[config.mk]
export PLATFORM = asap7
export DESIGN_NAME = sd_sec_reader
export DESIGN_NICKNAME = d
export VERILOG_FILES = /design/src/rtl/sd_spi_pkg.sv /design/src/rtl/sd_spi_byte.sv /design/src/rtl/sd_sec_reader.sv
export SDC_FILE = /design/constraint.sdc
export NUM_CORES = 1
export LEC_CHECK = 0
export BUFFER_PORTS_ARGS = -buffer_cell BUFx2_ASAP7_75t_R
export CAP_MARGIN = 25
export CORE_UTILIZATION = 40
export CORNER = WC
export CTS_CLUSTER_DIAMETER = 50
export DETAILED_ROUTE_END_ITERATION = 10
export PLACE_DENSITY = 0.58
export SETUP_SLACK_MARGIN = 10.0
export SYNTH_ARGS = -nofsm -noshare
export SYNTH_HDL_FRONTEND = slang
export SYNTH_SLANG_ARGS = --single-unit
[constraint.sdc]
# times in ps, capacitances in fF
create_clock -name clk -period 950 [get_ports clk]
set_input_delay 237.5 -clock clk [delete_from_list [all_inputs] [get_ports clk]]
set_output_delay 237.5 -clock clk [all_outputs]
set_load 1 [all_outputs]
[src/rtl/sd_spi_pkg.sv]
// Shared constants and state encoding for the SPI-mode SD engines.
// Imported by the sector reader and its byte shifter.
package sd_spi_pkg;

    localparam logic [7:0]  CMD17_BYTE     = 8'h51;
    localparam logic [7:0]  DATA_TOKEN     = 8'hFE;
    localparam logic [7:0]  DUMMY_BYTE     = 8'hFF;
    localparam int unsigned SD_BLOCK_BYTES = 512;

    typedef enum logic [8:0] {
        StIdle      = 9'b0_0000_0001,
        StSendCmd   = 9'b0_0000_0010,
        StWaitR1    = 9'b0_0000_0100,
        StWaitToken = 9'b0_0000_1000,
        StRxData    = 9'b0_0001_0000,
        StRxCrc     = 9'b0_0010_0000,
        StErr       = 9'b0_0100_0000,
        StTail      = 9'b0_1000_0000,
        StDone      = 9'b1_0000_0000
    } rd_state_e;

endpackage

[src/rtl/sd_spi_byte.sv]
// Full-duplex SPI mode-0 byte shifter, MSB first, with a CLK_DIV clock divider.
// sd_clk idles low between bytes; MOSI returns high once a byte completes.
module sd_spi_byte #(
    parameter int unsigned CLK_DIV = 2
) (
    input  logic       clk,
    input  logic       rst,
    input  logic       start,
    input  logic [7:0] tx_byte,
    input  logic       miso,
    output logic       done,
    output logic [7:0] rx_byte,
    output logic       sd_clk,
    output logic       sd_mosi
);

    localparam int unsigned DW = (CLK_DIV > 1) ? $clog2(CLK_DIV) : 1;

    logic          busy_q;
    logic [DW-1:0] div_q;
    logic [2:0]    bit_q;
    logic          sclk_q;
    logic          mosi_q;
    logic [7:0]    tx_q;
    logic [7:0]    rx_q;
    logic          done_q;

    always_ff @(posedge clk) begin
        if (rst) begin
            busy_q <= 1'b0;
            div_q  <= '0;
            bit_q  <= '0;
            sclk_q <= 1'b0;
            mosi_q <= 1'b1;
            tx_q   <= '0;
            rx_q   <= '0;
            done_q <= 1'b0;
        end else begin
            done_q <= 1'b0;
            if (!busy_q) begin
                if (start) begin
                    busy_q <= 1'b1;
                    div_q  <= '0;
                    bit_q  <= '0;
                    // First bit is presented before the first rising edge.
                    mosi_q <= tx_byte[7];
                    tx_q   <= {tx_byte[6:0], 1'b0};
                end
            end else if (div_q == DW'(CLK_DIV - 1)) begin
                div_q  <= '0;
                sclk_q <= ~sclk_q;
                if (!sclk_q) begin
                    rx_q <= {rx_q[6:0], miso};
                end else if (bit_q == 3'd7) begin
                    busy_q <= 1'b0;
                    done_q <= 1'b1;
                    mosi_q <= 1'b1;
                end else begin
                    bit_q  <= bit_q + 3'd1;
                    mosi_q <= tx_q[7];
                    tx_q   <= {tx_q[6:0], 1'b0};
                end
            end else begin
                div_q <= div_q + DW'(1);
            end
        end
    end

    assign done    = done_q;
    assign rx_byte = rx_q;
    assign sd_clk  = sclk_q;
    assign sd_mosi = mosi_q;

endmodule

[src/rtl/sd_sec_reader.sv]
// SPI-mode SD single-block read engine: issues CMD17, waits for R1 and the
// start token, then streams the 512-byte sector out as 256 16-bit words.
module sd_sec_reader
    import sd_spi_pkg::*;
#(
    parameter int unsigned CLK_DIV       = 2,
    parameter int unsigned RESP_TIMEOUT  = 64,
    parameter int unsigned TOKEN_TIMEOUT = 4096
) (
    input  logic        clk,
    input  logic        rst,
    input  logic        sd_init_done,
    input  logic        rd_start_en,
    input  logic [31:0] rd_sec_addr,
    output logic        rd_busy,
    output logic        rd_val_en,
    output logic [15:0] rd_val_data,
    output logic        rd_err,
    input  logic        sd_miso,
    output logic        sd_clk,
    output logic        sd_cs,
    output logic        sd_mosi
);

    localparam int unsigned POLL_MAX = (RESP_TIMEOUT > TOKEN_TIMEOUT) ? RESP_TIMEOUT
                                                                       : TOKEN_TIMEOUT;
    localparam int unsigned PW = $clog2(POLL_MAX + 1);

    rd_state_e   state_q, state_d;
    logic        start_q;
    logic [31:0] addr_q, addr_d;
    logic [9:0]  byte_cnt_q, byte_cnt_d;
    logic [PW-1:0] poll_q, poll_d;
    logic [7:0]  hi_q, hi_d;
    logic        kick_q, kick_d;
    logic        val_q, val_d;
    logic [15:0] vdata_q, vdata_d;

    logic        spi_done;
    logic [7:0]  spi_rx;
    logic [7:0]  tx_byte;
    logic        accept;

    assign accept = (state_q == StIdle) && sd_init_done && rd_start_en && !start_q;

    sd_spi_byte #(
        .CLK_DIV (CLK_DIV)
    ) u_byte (
        .clk     (clk),
        .rst     (rst),
        .start   (kick_q),
        .tx_byte (tx_byte),
        .miso    (sd_miso),
        .done    (spi_done),
        .rx_byte (spi_rx),
        .sd_clk  (sd_clk),
        .sd_mosi (sd_mosi)
    );

    always_comb begin
        tx_byte = DUMMY_BYTE;
        if (state_q == StSendCmd) begin
            case (byte_cnt_q[2:0])
                3'd0:    tx_byte = CMD17_BYTE;
                3'd1:    tx_byte = addr_q[31:24];
                3'd2:    tx_byte = addr_q[23:16];
                3'd3:    tx_byte = addr_q[15:8];
                3'd4:    tx_byte = addr_q[7:0];
                default: tx_byte = DUMMY_BYTE;
            endcase
        end
    end

    always_comb begin
        state_d    = state_q;
        addr_d     = addr_q;
        byte_cnt_d = byte_cnt_q;
        poll_d     = poll_q;
        hi_d       = hi_q;
        kick_d     = 1'b0;
        val_d      = 1'b0;
        vdata_d    = vdata_q;
        unique case (state_q)
            StIdle: begin
                if (accept) begin
                    state_d    = StSendCmd;
                    addr_d     = rd_sec_addr;
                    byte_cnt_d = '0;
                    kick_d     = 1'b1;
                end
            end
            StSendCmd: begin
                if (spi_done) begin
                    kick_d = 1'b1;
                    if (byte_cnt_q == 10'd5) begin
                        state_d = StWaitR1;
                        poll_d  = '0;
                    end else begin
                        byte_cnt_d = byte_cnt_q + 10'd1;
                    end
                end
            end
            StWaitR1: begin
                if (spi_done) begin
                    if (spi_rx == 8'h00) begin
                        state_d = StWaitToken;
                        poll_d  = '0;
                        kick_d  = 1'b1;
                    end else if (spi_rx != DUMMY_BYTE || poll_q == PW'(RESP_TIMEOUT - 1)) begin
                        state_d = StErr;
                    end else begin
                        poll_d = poll_q + PW'(1);
                        kick_d = 1'b1;
                    end
                end
            end
            StWaitToken: begin
                if (spi_done) begin
                    if (spi_rx == DATA_TOKEN) begin
                        state_d    = StRxData;
                        byte_cnt_d = '0;
                        kick_d     = 1'b1;
                    end else if (spi_rx != DUMMY_BYTE || poll_q == PW'(TOKEN_TIMEOUT - 1)) begin
                        state_d = StErr;
                    end else begin
                        poll_d = poll_q + PW'(1);
                        kick_d = 1'b1;
                    end
                end
            end
            StRxData: begin
                if (spi_done) begin
                    kick_d = 1'b1;
                    if (!byte_cnt_q[0]) begin
                        hi_d = spi_rx;
                    end else begin
                        val_d   = 1'b1;
                        vdata_d = {hi_q, spi_rx};
                    end
                    if (byte_cnt_q == 10'(SD_BLOCK_BYTES - 1)) begin
                        state_d    = StRxCrc;
                        byte_cnt_d = '0;
                    end else begin
                        byte_cnt_d = byte_cnt_q + 10'd1;
                    end
                end
            end
            StRxCrc: begin
                if (spi_done) begin
                    kick_d = 1'b1;
                    if (byte_cnt_q == 10'd1) begin
                        state_d = StTail;
                    end else begin
                        byte_cnt_d = byte_cnt_q + 10'd1;
                    end
                end
            end
            StErr: begin
                state_d = StTail;
                kick_d  = 1'b1;
            end
            // One dummy byte with CS high gives the card its 8 trailing clocks.
            StTail: begin
                if (spi_done) begin
                    state_d = StDone;
                end
            end
            StDone: begin
                state_d = StIdle;
            end
            default: begin
                state_d = StIdle;
            end
        endcase
    end

    always_ff @(posedge clk) begin
        if (rst) begin
            state_q    <= StIdle;
            start_q    <= 1'b0;
            addr_q     <= '0;
            byte_cnt_q <= '0;
            poll_q     <= '0;
            hi_q       <= '0;
            kick_q     <= 1'b0;
            val_q      <= 1'b0;
            vdata_q    <= '0;
        end else begin
            state_q    <= state_d;
            start_q    <= rd_start_en;
            addr_q     <= addr_d;
            byte_cnt_q <= byte_cnt_d;
            poll_q     <= poll_d;
            hi_q       <= hi_d;
            kick_q     <= kick_d;
            val_q      <= val_d;
            vdata_q    <= vdata_d;
        end
    end

    assign rd_busy     = !((state_q == StIdle) || (state_q == StDone));
    assign sd_cs       = (state_q == StIdle) || (state_q == StTail) || (state_q == StDone);
    assign rd_err      = (state_q == StErr);
    assign rd_val_en   = val_q;
    assign rd_val_data = vdata_q;

endmodule
==> flow_summary.json, run 1 <==
{
  "fin_nets": 692,
  "cap_violations": 0,
  "synth_xor_area_share_pct": 1.12,
  "grt_pass1_wl_um": 2520,
  "synthFlopType": "DFFHQNx1",
  "drive_gt1_share_pct": 35.8,
  "grt_max_degree": 68,
  "clockPowerShare_pct": 46.2,
  "synth_cell_types": 35,
  "synth_comb_area_leader": "simple AND/OR/NAND/NOR gates",
  "ys_top_cells_by_area": "DFFHQNx1, OA211x2, BUFx2, NAND2x1, INVx1",
  "postCtsSetupBuffers": 0,
  "yosysSeqAreaShare_pct": 38.2,
  "cts_tree": "built",
  "cts.path.max_buffers": 2,
  "mappedNetlistArea_sq_um": 87.0,
  "die_y_um": 16.7,
  "synth_cells": 697,
  "overflow": 0,
  "fin_skew_ps": 7.90,
  "root_buffer": "BUFx4",
  "vdd_drop_max_uv": 1080,
  "relSlewSlack_pct": 32.0,
  "syn-num-nets": 734,
  "finalSetupViolCount": 0,
  "multi_input_area_sq_um": 41.7,
  "start_kind": "register",
  "max_freq_mhz": 1370,
  "numPortBuffers": 58,
  "placed_cell_area_sq_um": 85.4,
  "place_congestion": 0.558,
  "dp.cells": 744,
  "drcViolationCount": 0,
  "ctsResizeCount": 0,
  "regArea_sq_um": 33.2,
  "grt_setup_unrepaired": "false",
  "cp_num_buf_inv": 1,
  "vias": 5658,
  "dieArea_sq_um": 280,
  "clk_latency_ps": 122,
  "fillers": 1089,
  "start_util_pct": 40.6,
  "pwr-share-seq_pct": 43.7,
  "routed_via_density": 7.30,
  "critPathKind": "reg2out",
  "n_antenna_cell": 0,
  "finalNonFillerCells": 775,
  "postSynthAreaPerCell_sq_um": 0.125,
  "finalMaxSlewViolations": 0,
  "post-place-ws_ps": 324,
  "p_sw_w": 0.0000655,
  "final_hold_viol_count": 0,
  "cts_hold_buf": 0,
  "slowest_delay_ps": 126,
  "core_sq_um": 214,
  "p_comb_share_pct": 10.1,
  "setup_ws_ps": 222,
  "die_w_um": 16.7,
  "status": "complete, no violations",
  "ys_warn_count": 1,
  "wl_per_cell_um": 2.02,
  "worstSetupEndpointType": "primary output",
  "track_usage_pct": 6.83,
  "synth_compound_area_share_pct": 23.3,
  "numCtsBuffers": 17,
  "async_reset_ff_share_pct": 0,
  "grt_pass1_vias": 5262,
  "crit_path_top_delay_cell": "DFFHQNx1",
  "ys_ff_latch": 114,
  "synth_simple_gate_area_share_pct": 23.4,
  "synth_top_area_share_pct": 38.2,
  "synthAdderAreaFrac_pct": 0,
  "worstMarginPinSlew_ps": 218,
  "fin_area_sq_um": 90.7,
  "drtIter0Drc": 209,
  "required_ps": 713,
  "areaGrowthSynthToFinish_pct": 4.29,
  "yosysTopAreaCell": "DFFHQNx1",
  "arrival_ps": 490,
  "io_pins": 59,
  "p_per_area_nw_per_um2": 3130,
  "firstDrtPassIters": 4,
  "period_minus_slack_ps": 728,
  "crit_family": "simple AND/OR/NAND/NOR gates",
  "power.leakage_nw": 1190,
  "worstPathMaxFanout": 8,
  "setup-tns-final_ps": 0,
  "min_path_type": "reg2reg",
  "cts_num_sinks": 114,
  "clk_pin_slew_ps": 21,
  "wl_um": 1570,
  "p_int_w": 0.000217,
  "hpwl_um": 1100,
  "period_share_pct": 76.6,
  "p_sw_share_pct": 23.1,
  "ant_nets": 0,
  "path_cells": "AND5x2 -> AND5x1 -> NOR2x1 -> BUFx2",
  "h-tree-depth": 4,
  "rows": 54
}
-- logic make-up (layout without fill, tap and decap cells) --
group           count (synthesis)  after routing
flops                         114            114
simple gates                  220            220
buf+inv                       186            156
compound gates                171            171
xor+xnor                        6              6
-- synth_stat cells, drive strengths merged (10+ instances only) --
| cell | number |
|---|---|
| OR4 | 10 |
| NAND2 | 84 |
| AND3 | 25 |
| AO21 | 17 |
| OR2 | 10 |
| OAI21 | 12 |
| OA22 | 14 |
| OR3 | 26 |
| BUF | 123 |
| INV | 63 |
| OA211 | 81 |
| DFFHQN | 114 |
| OA21 | 16 |
| AND2 | 14 |
| AO32 | 10 |
| NOR2 | 21 |
| AND4 | 15 |
-- metal layers --
layer / track usage, % / up-vias / wire [um]
M5: 2.13 / 0 / 39
M1: - / 2272 / -
M3: 12.6 / 231 / 740
M4: 2.27 / 43 / 108
M2: 16.5 / 3112 / 680
M6: 0 / 0 / 0
M7: 0 / - / 0
-- layout by cell type (no fill, tap or decap), types with 4 or more instances in the layout --
master and count:
AND2x2 14, INVx3 6, OA21x2 16, AOI211x1 7, OR4x1 10, OR5x1 6, AND3x1 25, NAND2x1 84
OR3x1 26, XOR2x2 4, BUFx4f 4, OA211x2 81, OAI21x1 12, DFFHQNx1 114, AO32x1 10, NOR2x1 21
OR2x2 10, AOI21x1 8, AND4x1 15, BUFx10 16, AO21x1 17, AND5x1 4, INVx1 61, BUFx2 63
OA22x2 14
-- power groups by stage --
stage	sequential, W	combinational [W]	clock, W
3_5_place_dp	0.000127	0.0000286	0
6_report	0.000124	0.0000287	0.000131
3_3_place_gp	0.000128	0.0000281	0
2_1_floorplan	0.000126	0.0000295	0
4_1_cts	0.000124	0.0000287	0.000132
5_1_grt	0.000124	0.0000303	0.000137
-- state kept, by name (all words and copies together), names as in the netlist --
| register | count |
|---|---|
| addr_q | 32 |
| u_byte.sd_mosi | 1 |
| start_q | 1 |
| u_byte.rx_byte | 8 |
| poll_q | 13 |
| rd_val_en | 1 |
| u_byte.div_q | 1 |
| rd_val_data | 16 |
| state_q | 9 |
| byte_cnt_q | 10 |
| u_byte.tx_q | 7 |
| kick_q | 1 |
| u_byte.done | 1 |
| u_byte.sd_clk | 1 |
| u_byte.busy_q | 1 |
| u_byte.bit_q | 3 |
| hi_q | 8 |
-- area by class of cell --
cell class	instances	area share (%)
Clock buffer	25	5.35
Timing Repair Buffer	62	5.03
Sequential cell	114	36.6
Clock inverter	6	0.514
Inverter	63	3.09
Multi-Input combinational cell	397	45.9
Tap cell	108	3.47
-- per-stage QoR --
| stage | total power (W) | utilization (%) | hold slack (ps) |
|---|---|---|---|
| floorplan | 0.000156 | - | 82.4 |
| global placement | 0.000156 | 39.9 | 86.9 |
| detailed placement | 0.000156 | 39.9 | 87.1 |
| CTS | 0.000285 | 42.4 | 87.0 |
| global route | 0.000291 | 42.4 | 91.2 |
| finish | 0.000284 | 42.4 | 86.3 |
-- worst paths after layout --
kind         cells after the start       startpoint         endpoint  slack, ps
max                              4       state_q[4]          rd_busy        222
min                              1  u_byte.bit_q[2]  u_byte.bit_q[2]         86
max reg2reg                      6    byte_cnt_q[0]       state_q[4]        339
min reg2reg                      1  u_byte.bit_q[2]  u_byte.bit_q[2]         86
(Power assumes the default switching activity.)
==> inputs of run 2 (changes only) <==
- ABC_AREA: unset -> 1
- PLACE_DENSITY: 0.58 -> 0.6
- clock period: 950 -> 660 ps (I/O delays scaled with it)
==> run 2 against run 1 <==
Compared with the run above: sequential share of layout area shrank 5.3 points; critical path type unchanged; register-to-register slack lost 250 ps; sequential cell count is the same; first-iteration DRC count shrank 44%.
==> flow_summary.json, run 2 <==
{
  "ant_nets": 0,
  "relSlewSlack_pct": 32.4,
  "final_common_cell": "NAND2x1",
  "routed_via_density": 6.61,
  "top_register": "addr_q",
  "root_buffer": "BUFx4",
  "cts.path.max_buffers": 2,
  "cts_num_sinks": 114,
  "drtIter0Drc": 118,
  "layout_common_cells": "NAND2x1, DFFHQNx1, INVx1",
  "numPortBuffers": 58,
  "yosysTopAreaCell": "DFFHQNx1",
  "p_sw_w": 0.000149,
  "clk_pin_slew_ps": 21,
  "dp.cells": 901,
  "die_w_um": 17.7,
  "mappedNetlistArea_sq_um": 98.5,
  "period_minus_slack_ps": 627,
  "rrSetupSlack_ps": 88,
  "die_y_um": 17.7,
  "p_sw_share_pct": 30.5,
  "synth_cell_types": 37,
  "r2r-start": "state_q[6]",
  "ff2ff_path_depth": 11,
  "finalNonFillerCells": 934,
  "hpwl_um": 1270,
  "status": "complete, no violations",
  "synth_cells": 793,
  "r2r-end": "poll_q[6]",
  "areaGrowthSynthToFinish_pct": 7.65,
  "core_sq_um": 241,
  "track_usage_pct": 6.90,
  "io_pins": 59,
  "h-tree-depth": 4,
  "fin_nets": 846,
  "synthFlopType": "DFFHQNx1",
  "async_reset_ff_share_pct": 0,
  "vias": 6175,
  "min_path_cells": 1,
  "hp-start": "hi_q[6]",
  "start_kind": "register",
  "min_path_type": "reg2reg",
  "clockPowerShare_pct": 35.6,
  "clk_latency_ps": 126,
  "synth_most_common_cell": "NAND2x1",
  "syn-num-nets": 830,
  "n_antenna_cell": 0,
  "start_util_pct": 40.9,
  "finalMaxSlewViolations": 0,
  "cts_tree": "built",
  "fin_skew_ps": 12.4,
  "place_congestion": 0.535,
  "p_int_w": 0.000339,
  "grt_pass1_wl_um": 2860,
  "wl_um": 1720,
  "drive_gt1_share_pct": 30.4,
  "critPathKind": "reg2out",
  "drcViolationCount": 0,
  "worstPathMaxFanout": 4,
  "postSynthAreaPerCell_sq_um": 0.124,
  "max_freq_mhz": 1590,
  "power.leakage_nw": 1340,
  "finalSetupViolCount": 0,
  "numCtsBuffers": 17,
  "hold_path_end": "rd_val_data[14]",
  "synthTopCellsByCount": "NAND2x1, DFFHQNx1, INVx1, BUFx2, NOR2x1",
  "hold_ws_ps": 77.2,
  "vdd_drop_max_uv": 1870,
  "firstDrtPassIters": 3,
  "grt_setup_unrepaired": "false",
  "grt_pass1_vias": 5920,
  "p_per_area_nw_per_um2": 4620,
  "dieArea_sq_um": 313,
  "cap_violations": 0,
  "required_ps": 495,
  "overflow": 0,
  "ys_top_cells_by_area": "DFFHQNx1, NAND2x1, AOI21x1, NOR2x1, OAI21x1",
  "setup-tns-final_ps": 0,
  "ys_ff_latch": 114,
  "arrival_ps": 462,
  "synth_top_area_share_pct": 33.8,
  "yosysSeqAreaShare_pct": 33.8,
  "final_util_pct": 44.0,
  "period_share_pct": 95.0,
  "largest_register_ffs": 32,
  "wl_per_cell_um": 1.84,
  "pwr-share-seq_pct": 39.9,
  "grt_max_degree": 49,
  "ys_warn_count": 1,
  "final_hold_viol_count": 0,
  "p_comb_share_pct": 24.6,
  "worstSetupEndpointType": "primary output",
  "rows": 57,
  "worstMarginPinSlew_ps": 216
}
[run 2: repair_timing]
item                       CTS  global route
setup endpoints to repair    2             1
pin swaps                    1             1
hold buffers                 0             0
gates resized for setup      1             1
setup buffers                1             2
[run 2: layout make-up]
type                    instances  area (sq um)
well taps                     114          3.32
inverters                      97          4.39
flip-flops and latches        114          33.2
clock inverters                 7         0.569
repair buffers                 69          5.31
multi-input cells             510          55.0
clock buffers                  23          4.24
fillers                      1261           135
[run 2: cell families after synthesis]
logic type | Yosys count | synth area share [%]
AO/OA/AOI/OAI | 224 | 25.5
buffers and inverters | 169 | 10.6
AND/OR/NAND/NOR | 273 | 28.0
flip-flops | 114 | 33.8
XOR/XNOR | 13 | 2.12
[run 2: critical path, cell delays in order, from the launching register on]
cell	delay, ps
DFFHQNx1	109
NAND2x2	49
NOR3x1	38
NAND2x1	31
NOR2x1	33
INVx1	29
NAND2x1	16
BUFx2	30
[run 2: worst max path at each step]
stage | from | to | slack, ps | depth (start not counted)
floorplan | state_q[2] | sd_cs | 181 | 6
global placement | byte_cnt_q[1] | poll_q[10] | 129 | 10
detailed placement | byte_cnt_q[1] | poll_q[10] | 121 | 10
CTS | state_q[6] | sd_cs | 28 | 7
global route | state_q[2] | sd_cs | 12 | 7
finish | state_q[2] | sd_cs | 33 | 7
[run 2: through the flow]
step | setup slack, ps | instance area (sq um) | power (W)
after floorplan | 181 | 98.5 | 0.000312
after global placement | 129 | 101 | 0.000321
after detailed placement | 121 | 101 | 0.000321
after CTS | 27.9 | 106 | 0.000493
after global routing | 11.7 | 106 | 0.000506
final | 33.0 | 106 | 0.000490
[run 2: routing by layer]
layer	vias to the layer above	wire, um	GRT usage (%)
M7	-	0	0
M6	0	0	0
M5	0	31	1.79
M4	39	87	2.10
M3	194	828	13.1
M2	3351	768	16.7
M1	2591	-	-
[run 2: power by group through the flow]
| stage | Combinational [W] | Clock, W | Sequential [W] |
|---|---|---|---|
| after floorplan | 0.000113 | 0 | 0.000199 |
| after global placement | 0.000120 | 0 | 0.000200 |
| after detailed placement | 0.000120 | 0 | 0.000200 |
| after CTS | 0.000121 | 0.000177 | 0.000195 |
| after global routing | 0.000127 | 0.000183 | 0.000196 |
| final | 0.000120 | 0.000174 | 0.000195 |
==> inputs of run 3 (changes only) <==
- GPL_ROUTABILITY_DRIVEN: unset -> 0
- REMOVE_ABC_BUFFERS: unset -> 1
- SYNTH_HIERARCHICAL: unset -> 1
- SYNTH_MINIMUM_KEEP_SIZE: unset -> 0
==> run 3 against run 2 <==
Compared with the run above: combinational power increased by 83%; count of clock-buffer cells in the layout decreased by 3; register-to-register slack improved by 13 ps; largest power group is now combinational cells.
==> flow_summary.json, run 3 <==
{
  "status": "complete, no violations",
  "overflow": 0,
  "postSynthAreaPerCell_sq_um": 0.122,
  "cts_tree": "built",
  "firstDrtPassIters": 4,
  "period_minus_slack_ps": 630,
  "clk_latency_ps": 126,
  "ys_top_cells_by_area": "DFFHQNx1, OA21x2, NAND3x1, NAND2x1, OAI21x1",
  "drive_gt1_share_pct": 34.8,
  "required_ps": 495,
  "cts_hold_buf": 0,
  "numPortBuffers": 58,
  "drtIter0Drc": 83,
  "ys_ff_latch": 114,
  "synthAdderAreaFrac_pct": 0,
  "max_freq_mhz": 1590,
  "finalMaxSlewViolations": 0,
  "die_y_um": 18.0,
  "ys_warn_count": 33,
  "hold_path_end": "start_q",
  "crit_path_top_delay_cell": "DFFHQNx1",
  "mappedNetlistArea_sq_um": 103,
  "numCtsBuffers": 17,
  "yosysTopAreaCell": "DFFHQNx1",
  "core_sq_um": 255,
  "min_path_type": "in2reg",
  "cts_num_sinks": 114,
  "clk_pin_slew_ps": 23,
  "root_buffer": "BUFx4",
  "track_usage_pct": 6.86,
  "synth_compound_area_share_pct": 25.2,
  "min_path_cells": 2,
  "h-tree-depth": 4,
  "p_per_area_nw_per_um2": 5610,
  "r2r-end": "poll_q[3]",
  "hp-start": "rd_start_en",
  "ff2ff_path_depth": 9,
  "final_hold_viol_count": 0,
  "critPathKind": "reg2out",
  "crit_family": "simple AND/OR/NAND/NOR gates",
  "period_share_pct": 95.5,
  "vdd_drop_max_uv": 3140,
  "io_pins": 59,
  "synth_simple_gate_area_share_pct": 28.6,
  "start_util_pct": 40.3,
  "setup-tns-final_ps": 0,
  "ant_nets": 0,
  "arrival_ps": 465,
  "fin_area_sq_um": 112,
  "placed_cell_area_sq_um": 106,
  "synthFlopType": "DFFHQNx1",
  "cp_num_buf_inv": 2,
  "final_common_cell": "INVx1",
  "slowest_delay_ps": 103,
  "synth_cells": 838,
  "yosysSeqAreaShare_pct": 32.4,
  "grt_max_degree": 37,
  "relSlewSlack_pct": 29.1,
  "drcViolationCount": 0,
  "grt_pass1_wl_um": 2890,
  "cap_violations": 0,
  "start_kind": "register",
  "finalSetupViolCount": 0,
  "dieArea_sq_um": 325,
  "n_antenna_cell": 0,
  "synth_xor_area_share_pct": 2.34,
  "fin_nets": 901,
  "wl_um": 1790,
  "hpwl_um": 1290,
  "power.leakage_nw": 1450,
  "synth_most_common_cell": "INVx1",
  "synthTopCellsByCount": "INVx1, DFFHQNx1, OA21x2, NAND2x1, NOR2x1",
  "async_reset_ff_share_pct": 0,
  "rrSetupSlack_ps": 100,
  "worstMarginPinSlew_ps": 227,
  "r2r-start": "state_q[6]",
  "synth_top_area_share_pct": 32.4,
  "worstPathMaxFanout": 5,
  "fin_skew_ps": 11.9,
  "worstSetupEndpointType": "primary output",
  "top_register": "addr_q",
  "synth_cell_types": 36,
  "die_w_um": 18.0,
  "layout_common_cells": "INVx1, DFFHQNx1, OA21x2",
  "wl_per_cell_um": 1.80,
  "vias": 6576,
  "areaGrowthSynthToFinish_pct": 9.24,
  "routed_via_density": 6.61,
  "synth_comb_area_leader": "simple AND/OR/NAND/NOR gates",
  "cts.path.max_buffers": 2,
  "grt_pass1_vias": 6068,
  "rows": 59,
  "largest_register_ffs": 32,
  "grt_setup_unrepaired": "false",
  "path_cells": "NAND2x2 -> INVx1 -> AND3x2 -> AND2x2 -> NOR2x1 -> NAND2x1 -> BUFx2"
}
-- run 3: metrics by stage --
stage / setup slack [ps] / util [%] / std cells / hold slack [ps] / power (W)
detailed placement: 117 / 41.5 / 961 / 86.9 / 0.000434
global placement: 123 / 41.5 / 961 / 87.4 / 0.000434
finish: 29.8 / 44.0 / 995 / 77.1 / 0.000629
floorplan: 41.4 / - / 777 / 83.5 / 0.000401
global route: 11.9 / 44.0 / 995 / 70.4 / 0.000649
CTS: 15.5 / 44.0 / 993 / 73.7 / 0.000633
-- run 3: worst max-delay path by stage --
stage,from,end,slack [ps],depth (start not counted)
finish,state_q[2],sd_cs,30,7
global placement,state_q[6],poll_q[4],123,8
detailed placement,state_q[6],poll_q[1],117,8
floorplan,state_q[3],addr_q[0],41,7
global route,state_q[6],sd_cs,12,6
CTS,state_q[3],sd_cs,16,7
-- run 3: cells by family (layout without fill, tap and decap cells) --
family / count (synthesis) / in the layout
compound gates: 235 / 235
xor+xnor: 15 / 15
buf+inv: 200 / 239
flops: 114 / 114
simple gates: 274 / 274
-- run 3: repair_timing --
item | 4_1_cts | 5_1_grt
setup buffers | 0 | 2
setup endpoints to repair | 1 | 1
gates resized for setup | 1 | 0
-- run 3: area by class of cell --
type / instances / area (sq um)
Multi-Input combinational cell: 524 / 57.6
Tap cell: 118 / 3.44
Clock inverter: 12 / 1.95
Sequential cell: 114 / 33.3
Inverter: 139 / 6.37
Fill cell: 1279 / 143
Timing Repair Buffer: 68 / 5.06
Clock buffer: 20 / 4.36
-- run 3: report_power, final --
group | internal [W] | total, W | switching [W] | leakage, nW
Combinational | 0.0000820 | 0.000219 | 0.000136 | 1040
Clock | 0.000120 | 0.000202 | 0.0000818 | 114
Sequential | 0.000196 | 0.000209 | 0.0000130 | 294
Total | 0.000397 | 0.000629 | 0.000230 | 1450
-- run 3: routing by layer --
layer  up-vias  global-route usage, %  wire length, um
M1        2752                      -                -
M2        3547                   16.7              807
M3         230                   12.9              827
M4          47                   2.05              108
M5           0                   2.00               46
M6           0                      0                0
M7           -                      0                0
